<file path="src/rtl/cozy_alu_seq_if.sv">
// Command channel for cozy_alu_seq: valid/ready handshake carrying either
// a register load or an ALU operation.
interface cozy_alu_seq_if #(
  parameter int ADDR_W = 3
) ();
  logic              cmd_valid;
  logic              cmd_ready;
  logic              cmd_load;
  logic [3:0]        cmd_op;
  logic [ADDR_W-1:0] cmd_rd;
  logic [ADDR_W-1:0] cmd_rs;
  logic [15:0]       cmd_data;

  modport master (
    output cmd_valid, cmd_load, cmd_op, cmd_rd, cmd_rs, cmd_data,
    input  cmd_ready
  );

  modport slave (
    input  cmd_valid, cmd_load, cmd_op, cmd_rd, cmd_rs, cmd_data,
    output cmd_ready
  );
endinterface

</file>
<file path="src/rtl/cozy_alu_seq.sv">
// Fetch/execute/writeback sequencer wrapped around the combinational cozy_alu.
// Optional zero flag enabled by defining COZY_ALU_SEQ_ZERO_EN.
module cozy_alu_seq #(
  parameter int ADDR_W = 3
) (
  input  logic              clk,
  input  logic              rst,
  cozy_alu_seq_if.slave     cmd,
  output logic [15:0]       alu_r1,
  output logic [15:0]       alu_r2,
  output logic [3:0]        alu_op,
  output logic              alu_ci,
  input  logic [15:0]       alu_out,
  input  logic              alu_co,
  output logic              carry,
  output logic              done,
  input  logic [ADDR_W-1:0] dbg_addr,
  output logic [15:0]       dbg_data
`ifdef COZY_ALU_SEQ_ZERO_EN
  ,
  output logic              zero
`endif
);
  localparam int NREG = 1 << ADDR_W;

  typedef enum logic [1:0] {IDLE, FETCH, EXEC, WB} state_t;

  state_t state, state_nx;

  logic [NREG-1:0][15:0] rf;
  logic [3:0]            op_q;
  logic [ADDR_W-1:0]     rd_q, rs_q;
  logic [15:0]           res_q;
  logic                  co_q;
  logic                  rdy, ld_acc, op_acc;

  assign cmd.cmd_ready = rdy;
  assign ld_acc = cmd.cmd_valid && rdy &&  cmd.cmd_load;
  assign op_acc = cmd.cmd_valid && rdy && !cmd.cmd_load;

  always_ff @(posedge clk) begin
    if (rst) state <= IDLE;
    else     state <= state_nx;
  end

  always_comb begin
    state_nx = state;
    rdy      = 1'b0;
    case (state)
      IDLE: begin
        rdy = 1'b1;
        // Loads complete in IDLE; only ALU ops walk the pipeline.
        if (op_acc) state_nx = FETCH;
      end
      FETCH:   state_nx = EXEC;
      EXEC:    state_nx = WB;
      WB:      state_nx = IDLE;
      default: state_nx = IDLE;
    endcase
  end

  always_ff @(posedge clk) begin
    if (rst) begin
      rf       <= '0;
      op_q     <= '0;
      rd_q     <= '0;
      rs_q     <= '0;
      res_q    <= '0;
      co_q     <= 1'b0;
      alu_r1   <= '0;
      alu_r2   <= '0;
      alu_op   <= '0;
      alu_ci   <= 1'b0;
      carry    <= 1'b0;
      done     <= 1'b0;
      dbg_data <= '0;
`ifdef COZY_ALU_SEQ_ZERO_EN
      zero     <= 1'b0;
`endif
    end else begin
      done     <= ld_acc || (state == WB);
      // Sampled before this cycle's write lands: read-before-write.
      dbg_data <= rf[dbg_addr];

      if (ld_acc) rf[cmd.cmd_rd] <= cmd.cmd_data;

      if (op_acc) begin
        op_q <= cmd.cmd_op;
        rd_q <= cmd.cmd_rd;
        rs_q <= cmd.cmd_rs;
      end

      if (state == FETCH) begin
        alu_r1 <= rf[rd_q];
        alu_r2 <= rf[rs_q];
        alu_op <= op_q;
        alu_ci <= carry;
      end

      if (state == EXEC) begin
        res_q <= alu_out;
        co_q  <= alu_co;
      end

      if (state == WB) begin
        rf[rd_q] <= res_q;
        carry    <= co_q;
`ifdef COZY_ALU_SEQ_ZERO_EN
        zero     <= (res_q == 16'h0000);
`endif
      end
    end
  end
endmodule
</file>
<file path="src/flat_wrapper.sv">
// flat-port wrapper written by rule: the top's interface ports become plain ports
module cozy_alu_seq_flat 
#(
  parameter int ADDR_W = 3
)
  (clk, rst, alu_r1, alu_r2, alu_op, alu_ci, alu_out, alu_co, carry, done, dbg_addr, dbg_data, cmd_cmd_valid, cmd_cmd_load, cmd_cmd_op, cmd_cmd_rd, cmd_cmd_rs, cmd_cmd_data, cmd_cmd_ready);
  cozy_alu_seq_if #(.ADDR_W(ADDR_W)) cmd_i ();
  input  logic clk;
  input  logic rst;
  output logic [15:0] alu_r1;
  output logic [15:0] alu_r2;
  output logic [3:0] alu_op;
  output logic alu_ci;
  input  logic [15:0] alu_out;
  input  logic alu_co;
  output logic carry;
  output logic done;
  input  logic [ADDR_W-1:0] dbg_addr;
  output logic [15:0] dbg_data;
  input wire logic [$bits(cmd_i.cmd_valid)-1:0] cmd_cmd_valid;
  input wire logic [$bits(cmd_i.cmd_load)-1:0] cmd_cmd_load;
  input wire logic [$bits(cmd_i.cmd_op)-1:0] cmd_cmd_op;
  input wire logic [$bits(cmd_i.cmd_rd)-1:0] cmd_cmd_rd;
  input wire logic [$bits(cmd_i.cmd_rs)-1:0] cmd_cmd_rs;
  input wire logic [$bits(cmd_i.cmd_data)-1:0] cmd_cmd_data;
  output wire logic [$bits(cmd_i.cmd_ready)-1:0] cmd_cmd_ready;
  assign cmd_i.cmd_valid = cmd_cmd_valid;
  assign cmd_i.cmd_load = cmd_cmd_load;
  assign cmd_i.cmd_op = cmd_cmd_op;
  assign cmd_i.cmd_rd = cmd_cmd_rd;
  assign cmd_i.cmd_rs = cmd_cmd_rs;
  assign cmd_i.cmd_data = cmd_cmd_data;
  assign cmd_cmd_ready = cmd_i.cmd_ready;
  cozy_alu_seq #(.ADDR_W(ADDR_W)) u_core (.clk(clk), .rst(rst), .cmd(cmd_i), .alu_r1(alu_r1), .alu_r2(alu_r2), .alu_op(alu_op), .alu_ci(alu_ci), .alu_out(alu_out), .alu_co(alu_co), .carry(carry), .done(done), .dbg_addr(dbg_addr), .dbg_data(dbg_data));
endmodule
</file>
<file path="config.mk">
export PLATFORM = ihp-sg13g2
export DESIGN_NAME = cozy_alu_seq_flat
export DESIGN_NICKNAME = d
export VERILOG_FILES = /design/src/rtl/cozy_alu_seq_if.sv /design/src/rtl/cozy_alu_seq.sv /design/src/flat_wrapper.sv
export SDC_FILE = /design/constraint.sdc
export NUM_CORES = 1
export LEC_CHECK = 0
export BUFFER_PORTS_ARGS = -buffer_cell sg13g2_buf_2
export CORE_MARGIN = 17
export CORE_UTILIZATION = 50
export CTS_BUF_LIST = sg13g2_buf_4 sg13g2_buf_8
export DETAILED_ROUTE_END_ITERATION = 8
export GPL_TIMING_DRIVEN = 0
export MAX_ROUTING_LAYER = Metal4
export PLACE_DENSITY_LB_ADDON = 0.2
export SLEW_MARGIN = 20
export SYNTH_ARGS = -nofsm -noshare
export SYNTH_HDL_FRONTEND = slang
export SYNTH_SLANG_ARGS = --single-unit
export TNS_END_PERCENT = 5
</file>
<file path="constraint.sdc">
create_clock -name clk -period 1.3 [get_ports clk]
set_clock_uncertainty 0.05 [all_clocks]
set_input_delay 0.065 -clock clk [delete_from_list [all_inputs] [get_ports clk]]
set_output_delay 0.065 -clock clk [all_outputs]
set_load 0.01 [all_outputs]
</file>
* Word-level counts from Yosys, hierarchy flattened *
Cells that the tools add are included.

word-level totals
  flip-flop bits (word level) = 212
  output and inout bits = 56

cells by class
  equal/unequal tests = 4
  muxes and demuxes = 18
  order comparisons = 6
  reduce and logical (&&, ||, !) cells = 8

operator list
  operator                                                           count
  2-to-1 mux 128 bit                                                 3
  bitwise mux 128 bit                                                2
  binary-select mux 16 bit (select 3 bit)                            3
  demux 16 bit (select 3 bit)                                        2
  2-to-1 mux 16 bit                                                  5
  less-than comparator 3 x 4 -> 1 bit, second input constant         4
  case mux 2 bit (4 select lines)                                    1
  greater-or-equal comparator 3 x 1 -> 1 bit, second input constant  2
  logical AND 1 bit                                                  5
  == test 2 bit, second input constant                               2
  == test 2 x 1 -> 1 bit, second input constant                      1
  zero test 2 bit                                                    1
  2-to-1 mux 2 bit                                                   1
  != test 2 x 1 -> 1 bit, second input constant                      1
  zero test 1 bit                                                    1
  logical OR 1 bit                                                   1
  2-to-1 mux 1 bit                                                   1

* Depth between registers and ports, before layout *
Gate-level depths: netlist (run 1).

  word-level depth = 9
  gate-level depth with buffers = 8
  depth with buffers taken out = 4

* Worst setup path after synthesis (run 1) *
No wires, ideal clock.

  path kind = reg-to-reg
  start = register u_core.state[0]
  end = register u_core.rf[117] in the netlist's numbering
  library setup time = 125 ps
  data required time = 1,125 ps
  path buffers = 4
  clock period less this slack = 1,049 ps
  path slack = 251 ps
  stages on the path, launching flop included = 9
  data arrival time = 875 ps
  cell sequence = dfrbpq_1 buf_8 and3_2 buf_4 nand2_1 buf_4 buf_4 o21ai_1 a21oi_1

on the way
  longest elaborated chain between the ends = 8
  elaborated cells between the ends (all ways) = 9
  classes of those cells = 1 x eq/ne; 5 x mux; 3 x reduce/logical

RTL lines
  element                          RTL line             RTL
  start: declaration               cozy_alu_seq.sv:28   state_t state, state_nx;
  start signal: assignment         cozy_alu_seq.sv:43   else state <= state_nx;
  zero test 2 bit                  cozy_alu_seq.sv:49   case (state)
  2-to-1 mux 1 bit                 cozy_alu_seq.sv:49
  logical AND 1 bit (2 in series)  cozy_alu_seq.sv:38   assign ld_acc = cmd.cmd_valid && rdy && cmd.cmd_load;
  2-to-1 mux 128 bit               cozy_alu_seq.sv:85   if (ld_acc) rf[cmd.cmd_rd] <= cmd.cmd_data;
  2-to-1 mux 128 bit               cozy_alu_seq.sv:63   if (rst) begin
  bitwise mux 128 bit              cozy_alu_seq.sv:106  rf[rd_q] <= res_q;
  2-to-1 mux 128 bit *             cozy_alu_seq.sv:105  if (state == WB) begin
  end signal: indexed assignment   cozy_alu_seq.sv:85
  end signal: indexed assignment   cozy_alu_seq.sv:106
  end: declaration                 cozy_alu_seq.sv:30   logic [NREG-1:0][15:0] rf;

Mark *: on every way between the ends. The rest lies on a longest branch, timed or not. The select of a mux whose other input is x is not followed.
A chain may end at the register's enable or synchronous reset.

* Final worst setup path (run 1) *
  start = register u_core.state[1]
  end = register u_core.rf[105] in the netlist's numbering

Same word-level chain as after synthesis.

==> results of run 1 <==
critical path, cell delays in order, from the launching register on:
cell      delay, ps
dfrbpq_2        210
buf_8            80
buf_16           70
and3_2          140
buf_8            80
nand2_2          60
buf_8            90
buf_16           80
buf_16           80
buf_16           70
o21ai_1         110
nor2_1           60
metrics by stage:
step	worst slack [ps]	total power, mW	cells	hold WS [ps]	TNS (ps)
finish	-13.4	14.7	1857	14.8	-33.9
global route	-72.4	15.0	1857	6.03	-1380
CTS	-37.2	14.5	1830	2.49	-56.9
detailed placement	-656	10.9	1752	190	-61280
global placement	-95.5	10.8	1614	186	-442
floorplan	251	10.3	1514	117	0
synthesized netlist by cell type, drive strengths merged, types with 3 or more instances:
cell type | instances | area (um^2)
or2 | 4 | 36.3
nor2b | 13 | 129
a221oi | 53 | 769
a21o | 10 | 127
nand3b | 4 | 50.8
o21ai | 161 | 1460
nand3 | 3 | 27.2
nor2 | 83 | 617
mux4 | 73 | 2780
nand2b | 22 | 200
nand4 | 8 | 87.1
mux2 | 28 | 508
nor3 | 26 | 236
buf | 163 | 2020
a22oi | 102 | 1110
and3 | 4 | 50.8
and2 | 72 | 653
a21oi | 161 | 1460
inv | 7 | 43.5
nand2 | 91 | 668
dfrbpq | 212 | 10400
cells by family (layout without fill, tap and decap cells):
| group | count (synthesis) | after routing | share of synthesized area |
|---|---|---|---|
| compound gates | 487 | 487 | 0.210 |
| simple gates | 332 | 332 | 0.118 |
| flops | 212 | 212 | 0.443 |
| buf+inv | 170 | 513 | 0.0881 |
| mux | 101 | 101 | 0.140 |
| other cells | 1 | 212 | 0.000310 |
power by group through the flow:
| stage | registers (mW) | clock network, mW | logic (mW) |
|---|---|---|---|
| floorplan | 9.25 | 0 | 1.06 |
| global placement | 9.27 | 0 | 1.50 |
| detailed placement | 9.28 | 0 | 1.63 |
| finish | 9.19 | 3.59 | 1.93 |
| CTS | 9.19 | 3.58 | 1.78 |
| global route | 9.20 | 3.81 | 2.04 |
metal layers:
| layer | track usage | up-vias | wire (um) |
|---|---|---|---|
| Metal1 | - | 5982 | - |
| Metal2 | 0.323 | 5932 | 30600 |
| Metal3 | 0.238 | 988 | 32500 |
| Metal4 | 0.0344 | 0 | 9250 |
| Metal5 | - | - | 0 |
worst min path at each step:
stage,cells past startpoint,end
final,3,u_core.op_q[0]
after global routing,3,u_core.op_q[3]
after detailed placement,3,u_core.res_q[1]
after floorplan,2,u_core.rd_q[2]
after CTS,3,u_core.op_q[0]
after global placement,3,u_core.res_q[12]
timing repair:
item,4_1_cts,5_1_grt
pin swaps,10,37
setup buffers,13,27
hold buffers,31,0
endpoints found under the setup margin,171,144
hold endpoints to repair,28,0
gates resized for setup,153,90
layout make-up:
type                    instances  area [um^2]
multi-input cells             920        11100
plain buffers                 162         2280
fillers                      2233        15800
inverters                       7         43.5
tie cells                     212         1540
repair buffers                309         3760
flip-flops and latches        212        10400
clock inverters                 1         5.44
clock buffers                  34          802
registers in the layout (all words and copies together) (netlist names):
| signal | cells |
|---|---|
| u_core.done | 1 |
| u_core.op_q | 4 |
| u_core.dbg_data | 16 |
| u_core.alu_ci | 1 |
| u_core.carry | 1 |
| u_core.rs_q | 3 |
| u_core.co_q | 1 |
| u_core.rd_q | 3 |
| u_core.alu_r1 | 16 |
| u_core.state | 2 |
| u_core.rf | 128 |
| u_core.alu_op | 4 |
| u_core.alu_r2 | 16 |
| u_core.res_q | 16 |
layout by cell type, fill, tap and decap left out, types with 4 or more instances in the layout:
cell type,synthesis,routed
nand2b_1,22,19
nand4_1,8,8
nor2_2,4,11
buf_1,53,144
a22oi_1,102,102
dlygate4sd3_1,0,31
mux4_1,73,73
nor3_1,26,26
and2_1,72,70
tiehi,1,212
a21o_1,10,10
buf_2,44,154
inv_1,4,5
nor2b_2,3,6
dfrbpq_1,212,209
buf_8,24,93
mux2_1,28,28
a221oi_1,53,53
nor2b_1,10,7
nand2_2,2,6
a21oi_1,161,155
nor2_1,79,72
buf_16,2,16
nand3b_1,4,4
nand2_1,89,85
a21oi_2,0,6
o21ai_1,161,161
buf_4,40,67
==> run summary, run 1 <==
# nets final - 1906
fin util - 0.654
Inserted Clock Buffers - 32
crit path capture type - flop
placed instance area - 26900 um^2
clock share of power - 0.244
Top Ports - 106
port buffer count - 100
Worst setup SP type - flop
R2R depth - 11
Vias/cell - 6.95
DP Wirelength - 59000 um
Die W - 251 um
main flop type after synthesis - dfrbpq_1
CP endpoint - u_core.rf[105]
Reg clk slew, reported paths - 40 ps
R2R Path End - u_core.rf[105]
setup slack after layout - -13.4 ps
failing checks - negative setup slack
standard-cell rows - 56
Peak VDD IR - 8.07 mV
WL final - 72300 um
Sequential Power Share - 0.624
fmax - 761 MHz
number of global-route vias before repair - 12500
Pre-antenna DRT Iters - 5
Die H - 251 um
crit path max fanout - 8
Leak - 1190 nW
period utilization - 1.01
arrival time worst endpoint - 1420 ps
reg2reg start - u_core.state[1]
WP data required - 1410 ps
Antenna diodes - 0
GPL Wtd Cong - 0.683
combinational power share - 0.131
Max-Cap Viols - 0
Worst-Margin Slew - 504 ps
mapped cell area - 23500 um^2
sequential area share after synthesis - 0.443
core box area - 45700 um^2
net switching power - 2.75 mW
TritonCTS clock tree - done
first-pass GRT wire length - 100000 um
synth warn - 1
share of layout cells above drive strength 1 - 0.201
global route overflow - 0
die area - 62800 um^2
crit path from - u_core.state[1]
htree depth - 2
Total GRT Usage - 0.201
Mapped Avg Cell Area - 18.0 um^2
clock root buffer - buf_8
flops & latches, synth - 212
Setup CP Type - flop to flop
initial core utilization - 0.513
initial antenna violation count - 0
status - finished with violations
Starting DRT DRC Count - 1362
CTS sink count - 212
Hold WC Path Type - primary input to flop
wire length per cell - 38.9 um
internal power - 12.0 mW
number of distinct library cells after synthesis - 33
Clk Latency, worst-skew pair - 280 ps
Layout area overhead - 27.6%
RSZ-0062 raised after global routing - true
Max-Slew Margin vs Limit - 0.799
hold path startpoint - rst
DRC violations left - 0
pins over their fanout limit - 0
final instance area - 29900 um^2
routed via count - 12900
Cells after Synth - 1303
final antenna-violating net count - 0
Slew Limit Fails - 0
Final setup violation count - 4
Tap Count - 0
switching share of power - 0.187
clock buffer depth - 3
largest net degree at the start of global routing - 9
Tmin final - 1310 ps
Power Density - 492 nW/um^2
Hold Violations, Final - 0
R2R setup slack - -10 ps
No activity file was read; power rests on OpenSTA's default activity.
==> run 2: changes to the inputs <==
--- a/config.mk
+++ b/config.mk
@@ -6,6 +6,7 @@
 export NUM_CORES = 1
 export LEC_CHECK = 0
 export BUFFER_PORTS_ARGS = -buffer_cell sg13g2_buf_2
+export CORE_ASPECT_RATIO = 0.75
 export CORE_MARGIN = 17
 export CORE_UTILIZATION = 50
 export CTS_BUF_LIST = sg13g2_buf_4 sg13g2_buf_8
@@ -17,4 +18,4 @@
 export SYNTH_ARGS = -nofsm -noshare
 export SYNTH_HDL_FRONTEND = slang
 export SYNTH_SLANG_ARGS = --single-unit
-export TNS_END_PERCENT = 5
+export TNS_END_PERCENT = 20
==> run 2 against run 1 <==
The run still ends with negative setup slack unresolved. Die area is 0.24% higher. Core utilization is 0.82 points lower. Worst hold slack better by 5.5 ps. Clock power is 1% higher. Via count is 0.12% higher. Register-to-register slack worse by 30 ps. Count of clock-buffer cells in the layout stayed put. Maximum frequency is 2.2% lower. Total power is 0.57% higher. Combinational power is 2% higher. Setup slack worse by 30 ps. Final area is 0.16% lower. Largest cell class unchanged.
==> run summary, run 2 (synthesis gave the netlist of run 1 again) <==
status - finished with violations
failing checks - negative setup slack
clock share of power - 0.246 (+0.002)
DP Wirelength - 60600 um (+2.7%)
DRC violations left - 0 (unchanged)
commonest non-fill, non-tap cell in the layout - tiehi
RSZ-0062 raised after global routing - true
Slew Limit Fails - 0 (unchanged)
Worst-Margin Slew - 482 ps (-22.2 ps)
first-pass GRT wire length - 103000 um (+3.0%)
Vias/cell - 6.91 (-0.47%)
internal power - 12.0 mW (+0.13%)
commonest cells after routing, fill and taps aside - 212 x tiehi, 210 x dfrbpq_1, 165 x buf_2, 161 x o21ai_1, 158 x a21oi_1
Starting DRT DRC Count - 1534 (+13%)
Inserted Clock Buffers - 32 (unchanged)
die area - 62900 um^2 (+0.24%)
switching share of power - 0.191 (+0.00357)
Clk Latency, worst-skew pair - 280 ps (about the same)
routed via count - 12900 (+0.12%)
Layout area overhead - 27.4%
number of global-route vias before repair - 12500 (+0.26%)
Power Density - 495 nW/um^2 (+0.73%)
Pre-antenna DRT Iters - 5 (unchanged)
Die H - 222 um (-12%)
crit path max fanout - 8 (unchanged)
Sequential Power Share - 0.622 (-0.002)
Tmin final - 1340 ps (+30.2 ps)
clock root buffer - buf_8
WL final - 74500 um (+3.1%)
setup slack after layout - -43.6 ps (-30.2 ps)
Hold Violations, Final - 0 (unchanged)
htree depth - 2 (unchanged)
final antenna-violating net count - 0 (unchanged)
period utilization - 1.03 (+0.0232)
Tap Count - 0 (unchanged)
TritonCTS clock tree - done
Max-Slew Margin vs Limit - 0.808 (+0.00887)
Max-Cap Viols - 0 (unchanged)
share of layout cells above drive strength 1 - 0.196 (-0.00493)
final instance area - 29900 um^2 (-0.16%)
port buffer count - 100 (unchanged)
arrival time worst endpoint - 1440 ps (+20 ps)
CTS sink count - 212 (unchanged)
WP data required - 1400 ps (about the same)
Total GRT Usage - 0.208 (+0.00654)
fmax - 744 MHz (-2.2%)
max FFs per register - 128 (unchanged)
Leak - 1240 nW (+4.2%)
Peak VDD IR - 9.71 mV (+20%)
Place WS - -668 ps (-12.6 ps)
Setup CP Type - flop to flop
Worst setup SP type - flop
# nets final - 1917 (+0.58%)
initial antenna violation count - 0 (unchanged)
initial core utilization - 0.507 (-0.00564)
net switching power - 2.82 mW (+2.5%)
standard-cell rows - 49 (-13%)
combinational power share - 0.133 (+0.002)
Top Ports - 106 (unchanged)
clock buffer depth - 3 (unchanged)
pins over their fanout limit - 0 (unchanged)
placed instance area - 26900 um^2 (about the same)
Die W - 284 um (+13%)
core box area - 46200 um^2 (+1.1%)
GPL Wtd Cong - 0.653 (-4.3%)
Top reg by flops - u_core.rf
Final setup violation count - 5 (+1)
global route overflow - 0 (unchanged)
Reg clk slew, reported paths - 30 ps (about the same)
Hold WC Path Type - primary input to flop
crit path capture type - flop
largest net degree at the start of global routing - 11 (+2)
wire length per cell - 39.9 um (+2.5%)
Antenna diodes - 0 (unchanged)
## run 2: final timing paths
kind / startpoint / end / slack, ps / cells past startpoint
max: u_core.state[1] / u_core.rf[105] / -40 / 9
min: rst / u_core.alu_op[1] / 20 / 3
max reg2reg: u_core.state[1] / u_core.rf[105] / -40 / 9
min reg2reg: u_core.op_q[1] / u_core.alu_op[1] / 250 / 2
## run 2: worst max-delay path, stage by stage (launching register included)
cell	delay (ps)
dfrbpq_2	210
nor2_2	120
buf_8	110
buf_16	70
nand4_1	120
buf_4	140
buf_16	80
buf_16	70
a221oi_1	170
nor2_1	80
## run 2: what timing repair did
item / 4_1_cts / 5_1_grt
resized for setup: 144 / 90
hold buffers: 30 / 0
hold endpoints to repair: 28 / 0
endpoints found under the setup margin: 169 / 147
pin swaps: 16 / 46
setup buffers: 21 / 39
## run 2: metrics by stage
stage                util  TNS (ps)  std cells  hold slack (ps)  total power, mW
floorplan               -         0       1514              117             10.3
global placement    0.560     -39.3       1614              186             10.8
detailed placement  0.582    -58760       1751              189             10.9
CTS                 0.626     -25.2       1835             3.67             14.6
global route        0.646      -687       1868             11.5             15.1
finish              0.646     -64.7       1868             20.3             14.8
## run 2: power groups by stage
stage | Sequential [mW] | Combinational, mW | Clock [mW]
floorplan | 9.25 | 1.06 | 0
global placement | 9.28 | 1.51 | 0
detailed placement | 9.28 | 1.64 | 0
CTS | 9.19 | 1.80 | 3.60
global route | 9.20 | 2.07 | 3.84
finish | 9.20 | 1.97 | 3.64
## run 2: layer usage
layer / routed length [um] / vias to the layer above / global-route usage / share of wire
Metal5: 0 / - / - / 0
Metal4: 7440 / 0 / 0.0166 / 0.10
Metal3: 37300 / 950 / 0.273 / 0.50
Metal2: 29700 / 5947 / 0.315 / 0.40
Metal1: - / 6020 / - / -
## run 2: final cells by class
cell class / count / area (um^2)
buffer: 156 / 2110
clock buffer: 34 / 802
clock inverter: 1 / 5.44
fill: 2200 / 16400
inverter: 7 / 43.5
multi-input combinational: 920 / 11100
sequential: 212 / 10400
tie: 212 / 1540
timing repair buffer: 326 / 3920
==> run 3: changes to the inputs <==
--- a/config.mk
+++ b/config.mk
@@ -5,6 +5,7 @@
 export SDC_FILE = /design/constraint.sdc
 export NUM_CORES = 1
 export LEC_CHECK = 0
+export ABC_AREA = 1
 export BUFFER_PORTS_ARGS = -buffer_cell sg13g2_buf_2
 export CORE_ASPECT_RATIO = 0.75
 export CORE_MARGIN = 17
==> run 3 against run 2 <==
Final area rose by 16%. Core utilization fell by 1.4 points. Critical endpoint is now u_core.rf[38]. Sequential share of layout area fell by 4.8 points. The run now ends clean. Setup slack improved by 53 ps. Routed wire length rose by 20%. First-iteration DRC count fell by 16%.
==> run summary, run 3 <==
count leader, synth - nor2_1
fin util - 0.632 (-0.0137)
mapped cell area - 28200 um^2 (+20%)
sequential area share after synthesis - 0.368 (-0.0744)
critical-path cell list - dlygate4sd3_1 -> buf_4 -> inv_2 -> nand4_1 -> buf_8 -> buf_16 -> buf_16 -> buf_16 -> buf_1 -> nor3_2 -> nor2_2 -> a21oi_2
Vias/cell - 6.33 (-8.4%)
WP data required - 1420 ps (+20 ps)
arrival time worst endpoint - 1410 ps (-30 ps)
largest net degree at the start of global routing - 9 (-2)
top cells by count, synth - 266 x nor2_1, 212 x dfrbpq_1, 210 x nand3_1, 190 x nand2_1, 185 x a21oi_1
internal power - 12.0 mW (about the same)
placed instance area - 31800 um^2 (+18%)
TritonCTS clock tree - done
switching share of power - 0.223 (+0.0322)
final instance area - 34700 um^2 (+16%)
Max-Cap Viols - 0 (unchanged)
Mapped Avg Cell Area - 14.2 um^2 (-21%)
CTS sink count - 212 (unchanged)
global route overflow - 0 (unchanged)
Peak VDD IR - 6.86 mV (-29%)
number of global-route vias before repair - 15600 (+24%)
most used cell, CP - buf_16
fmax - 775 MHz (+4.1%)
Post-Route Setup TNS - 0 ps (+64.7 ps)
Slowest cell on crit path - dlygate4sd3_1
DP Wirelength - 73300 um (+21%)
Pre-antenna DRT Iters - 7 (+2)
Worst path max stage delay - 360 ps (+150 ps)
Reg clk slew, reported paths - 30 ps (about the same)
die area - 73800 um^2 (+17%)
GPL Wtd Cong - 0.737 (+13%)
DRC violations left - 0 (unchanged)
layout filler cell count - 2929 (+33%)
Inserted Clock Buffers - 32 (unchanged)
hold path depth - 4 (+1)
Clk Latency, worst-skew pair - 290 ps (about the same)
initial core utilization - 0.514 (+0.00690)
RSZ-0062 raised after global routing - true
Power Density - 444 nW/um^2 (-10%)
period utilization - 0.993 (-0.0410)
Max-Slew Margin vs Limit - 0.838 (+0.0302)
crit path max fanout - 8 (unchanged)
Die W - 308 um (+8.5%)
pins over their fanout limit - 0 (unchanged)
Starting DRT DRC Count - 1289 (-16%)
clock root buffer - buf_8
Hold WC Path Type - primary input to flop
top post-synthesis cells by area - dfrbpq_1 37%, nor3_2 7.1%, nor2_1 6.8%
Total GRT Usage - 0.212 (+0.00450)
Hold WS - 67.7 ps (+47.3 ps)
Tap Count - 0 (unchanged)
flops & latches, synth - 212 (unchanged)
Final setup violation count - 0 (-5)
commonest cells after routing, fill and taps aside - 230 x nor2_1, 212 x tiehi, 210 x nand3_1, 208 x dfrbpq_1, 183 x nand2_1
Cells after Synth - 1984 (+52%)
Top reg by flops - u_core.rf
Worst-Margin Slew - 406 ps (-75.6 ps)
crit path capture type - flop
Synth top area share - 0.368 (-0.0744)
Tmin final - 1290 ps (-53.3 ps)
net switching power - 3.43 mW (+22%)
clock share of power - 0.238 (-0.008)
setup slack after layout - 9.72 ps (+53.3 ps)
Slew Limit Fails - 0 (unchanged)
combinational power share - 0.162 (+0.029)
WL final - 89500 um (+20%)
final antenna-violating net count - 0 (unchanged)
share of layout cells above drive strength 1 - 0.324 (+0.127)
initial antenna violation count - 0 (unchanged)
main flop type after synthesis - dfrbpq_1
# nets final - 2606 (+36%)
Place WS - -645 ps (+23.9 ps)
synth warn - 1 (unchanged)
clock buffer depth - 3 (unchanged)
Leak - 1470 nW (+18%)
largest area contributor in the netlist - dfrbpq_1
Antenna diodes - 0 (unchanged)
port buffer count - 99 (-1.0%)
htree depth - 2 (unchanged)
FF+latch area - 10400 um^2 (about the same)
commonest non-fill, non-tap cell in the layout - nor2_1
routed via count - 16200 (+25%)
Multi-input gate area - 14100 um^2 (+27%)
core box area - 54800 um^2 (+19%)
Sequential Power Share - 0.600 (-0.022)
Worst setup SP type - primary input
wire length per cell - 35.0 um (-12%)
number of distinct library cells after synthesis - 26 (-21%)
status - finished, final reports clean
first-pass GRT wire length - 128000 um (+24%)
Layout area overhead - 23.0%
Top Ports - 106 (unchanged)
Hold Violations, Final - 0 (unchanged)
max FFs per register - 128 (unchanged)
Setup CP Type - primary input to flop
standard-cell rows - 53 (+8.2%)
Die H - 240 um (+8.1%)
R2R depth - 10 (+1)
==> run 3: cell count changes in the layout (fill, tap and decap cells not counted), sizes merged, moves of 17 or more <==
cell,before,now
a21oi,161,305
nor2b,13,30
a221oi,53,0
mux2,28,0
a22oi,102,17
buf,486,510
nand2,91,198
mux4,73,0
nand3,3,210
inv,8,172
nor2,83,352
nor3,26,145
nand2b,22,1
and2,72,0
==> run 3: metrics by stage <==
step	total power [mW]	instances
2_1_floorplan	10.6	2195
3_3_place_gp	11.3	2294
3_5_place_dp	11.5	2461
4_1_cts	15.2	2541
5_1_grt	15.8	2556
6_report	15.4	2556
==> run 3: what timing repair did <==
action / 4_1_cts / 5_1_grt
setup buffers: 18 / 20
hold buffers: 28 / 0
gates resized for setup: 175 / 102
hold endpoints to repair: 28 / 0
pin swaps: 11 / 33
endpoints found under the setup margin: 182 / 163
==> run 3: critical path: cells and delay by family <==
| kind | cells | cell delay, ps |
|---|---|---|
| buf+inv | 8 | 960 |
| simple gates | 3 | 310 |
| compound gates | 1 | 60 |
==> run 3: cells by family after synthesis <==
group	share of synthesized area
AND/OR/NAND/NOR	0.313
flip-flops	0.368
other	0.000258
AO/OA/AOI/OAI	0.177
buffers and inverters	0.141
==> run 3: final timing paths <==
path	startpoint	endpoint	slack (ps)
worst min-delay path	dbg_addr[1]	u_core.dbg_data[0]	70
worst min register to register	u_core.op_q[1]	u_core.alu_op[1]	250
worst max-delay path	cmd_cmd_rd[0]	u_core.rf[38]	10
worst max register to register	u_core.rd_q[0]	u_core.alu_r1[8]	10
==> run 3: final cells by class <==
cell class / instances / area share
clock inverter: 1 / 0.000314
sequential: 212 / 0.300
tie: 212 / 0.0444
multi-input combinational: 1421 / 0.406
inverter: 171 / 0.0314
buffer: 177 / 0.0831
timing repair buffer: 329 / 0.113
clock buffer: 33 / 0.0225
==> run 3: layer usage <==
metal,vias up,routed length (um),global-route usage,share of wire
Metal1,7686,-,-,-
Metal3,905,45100,0.286,0.50
Metal5,-,0,-,0
Metal4,0,6950,0.00387,0.078
Metal2,7598,37500,0.330,0.42
==> run 3: power groups by stage <==
stage	Combinational, mW	Sequential (mW)	Clock, mW
floorplan	1.28	9.33	0
detailed placement	2.15	9.33	0
global route	2.64	9.25	3.88
global placement	1.96	9.33	0
finish	2.50	9.24	3.66
CTS	2.34	9.24	3.62
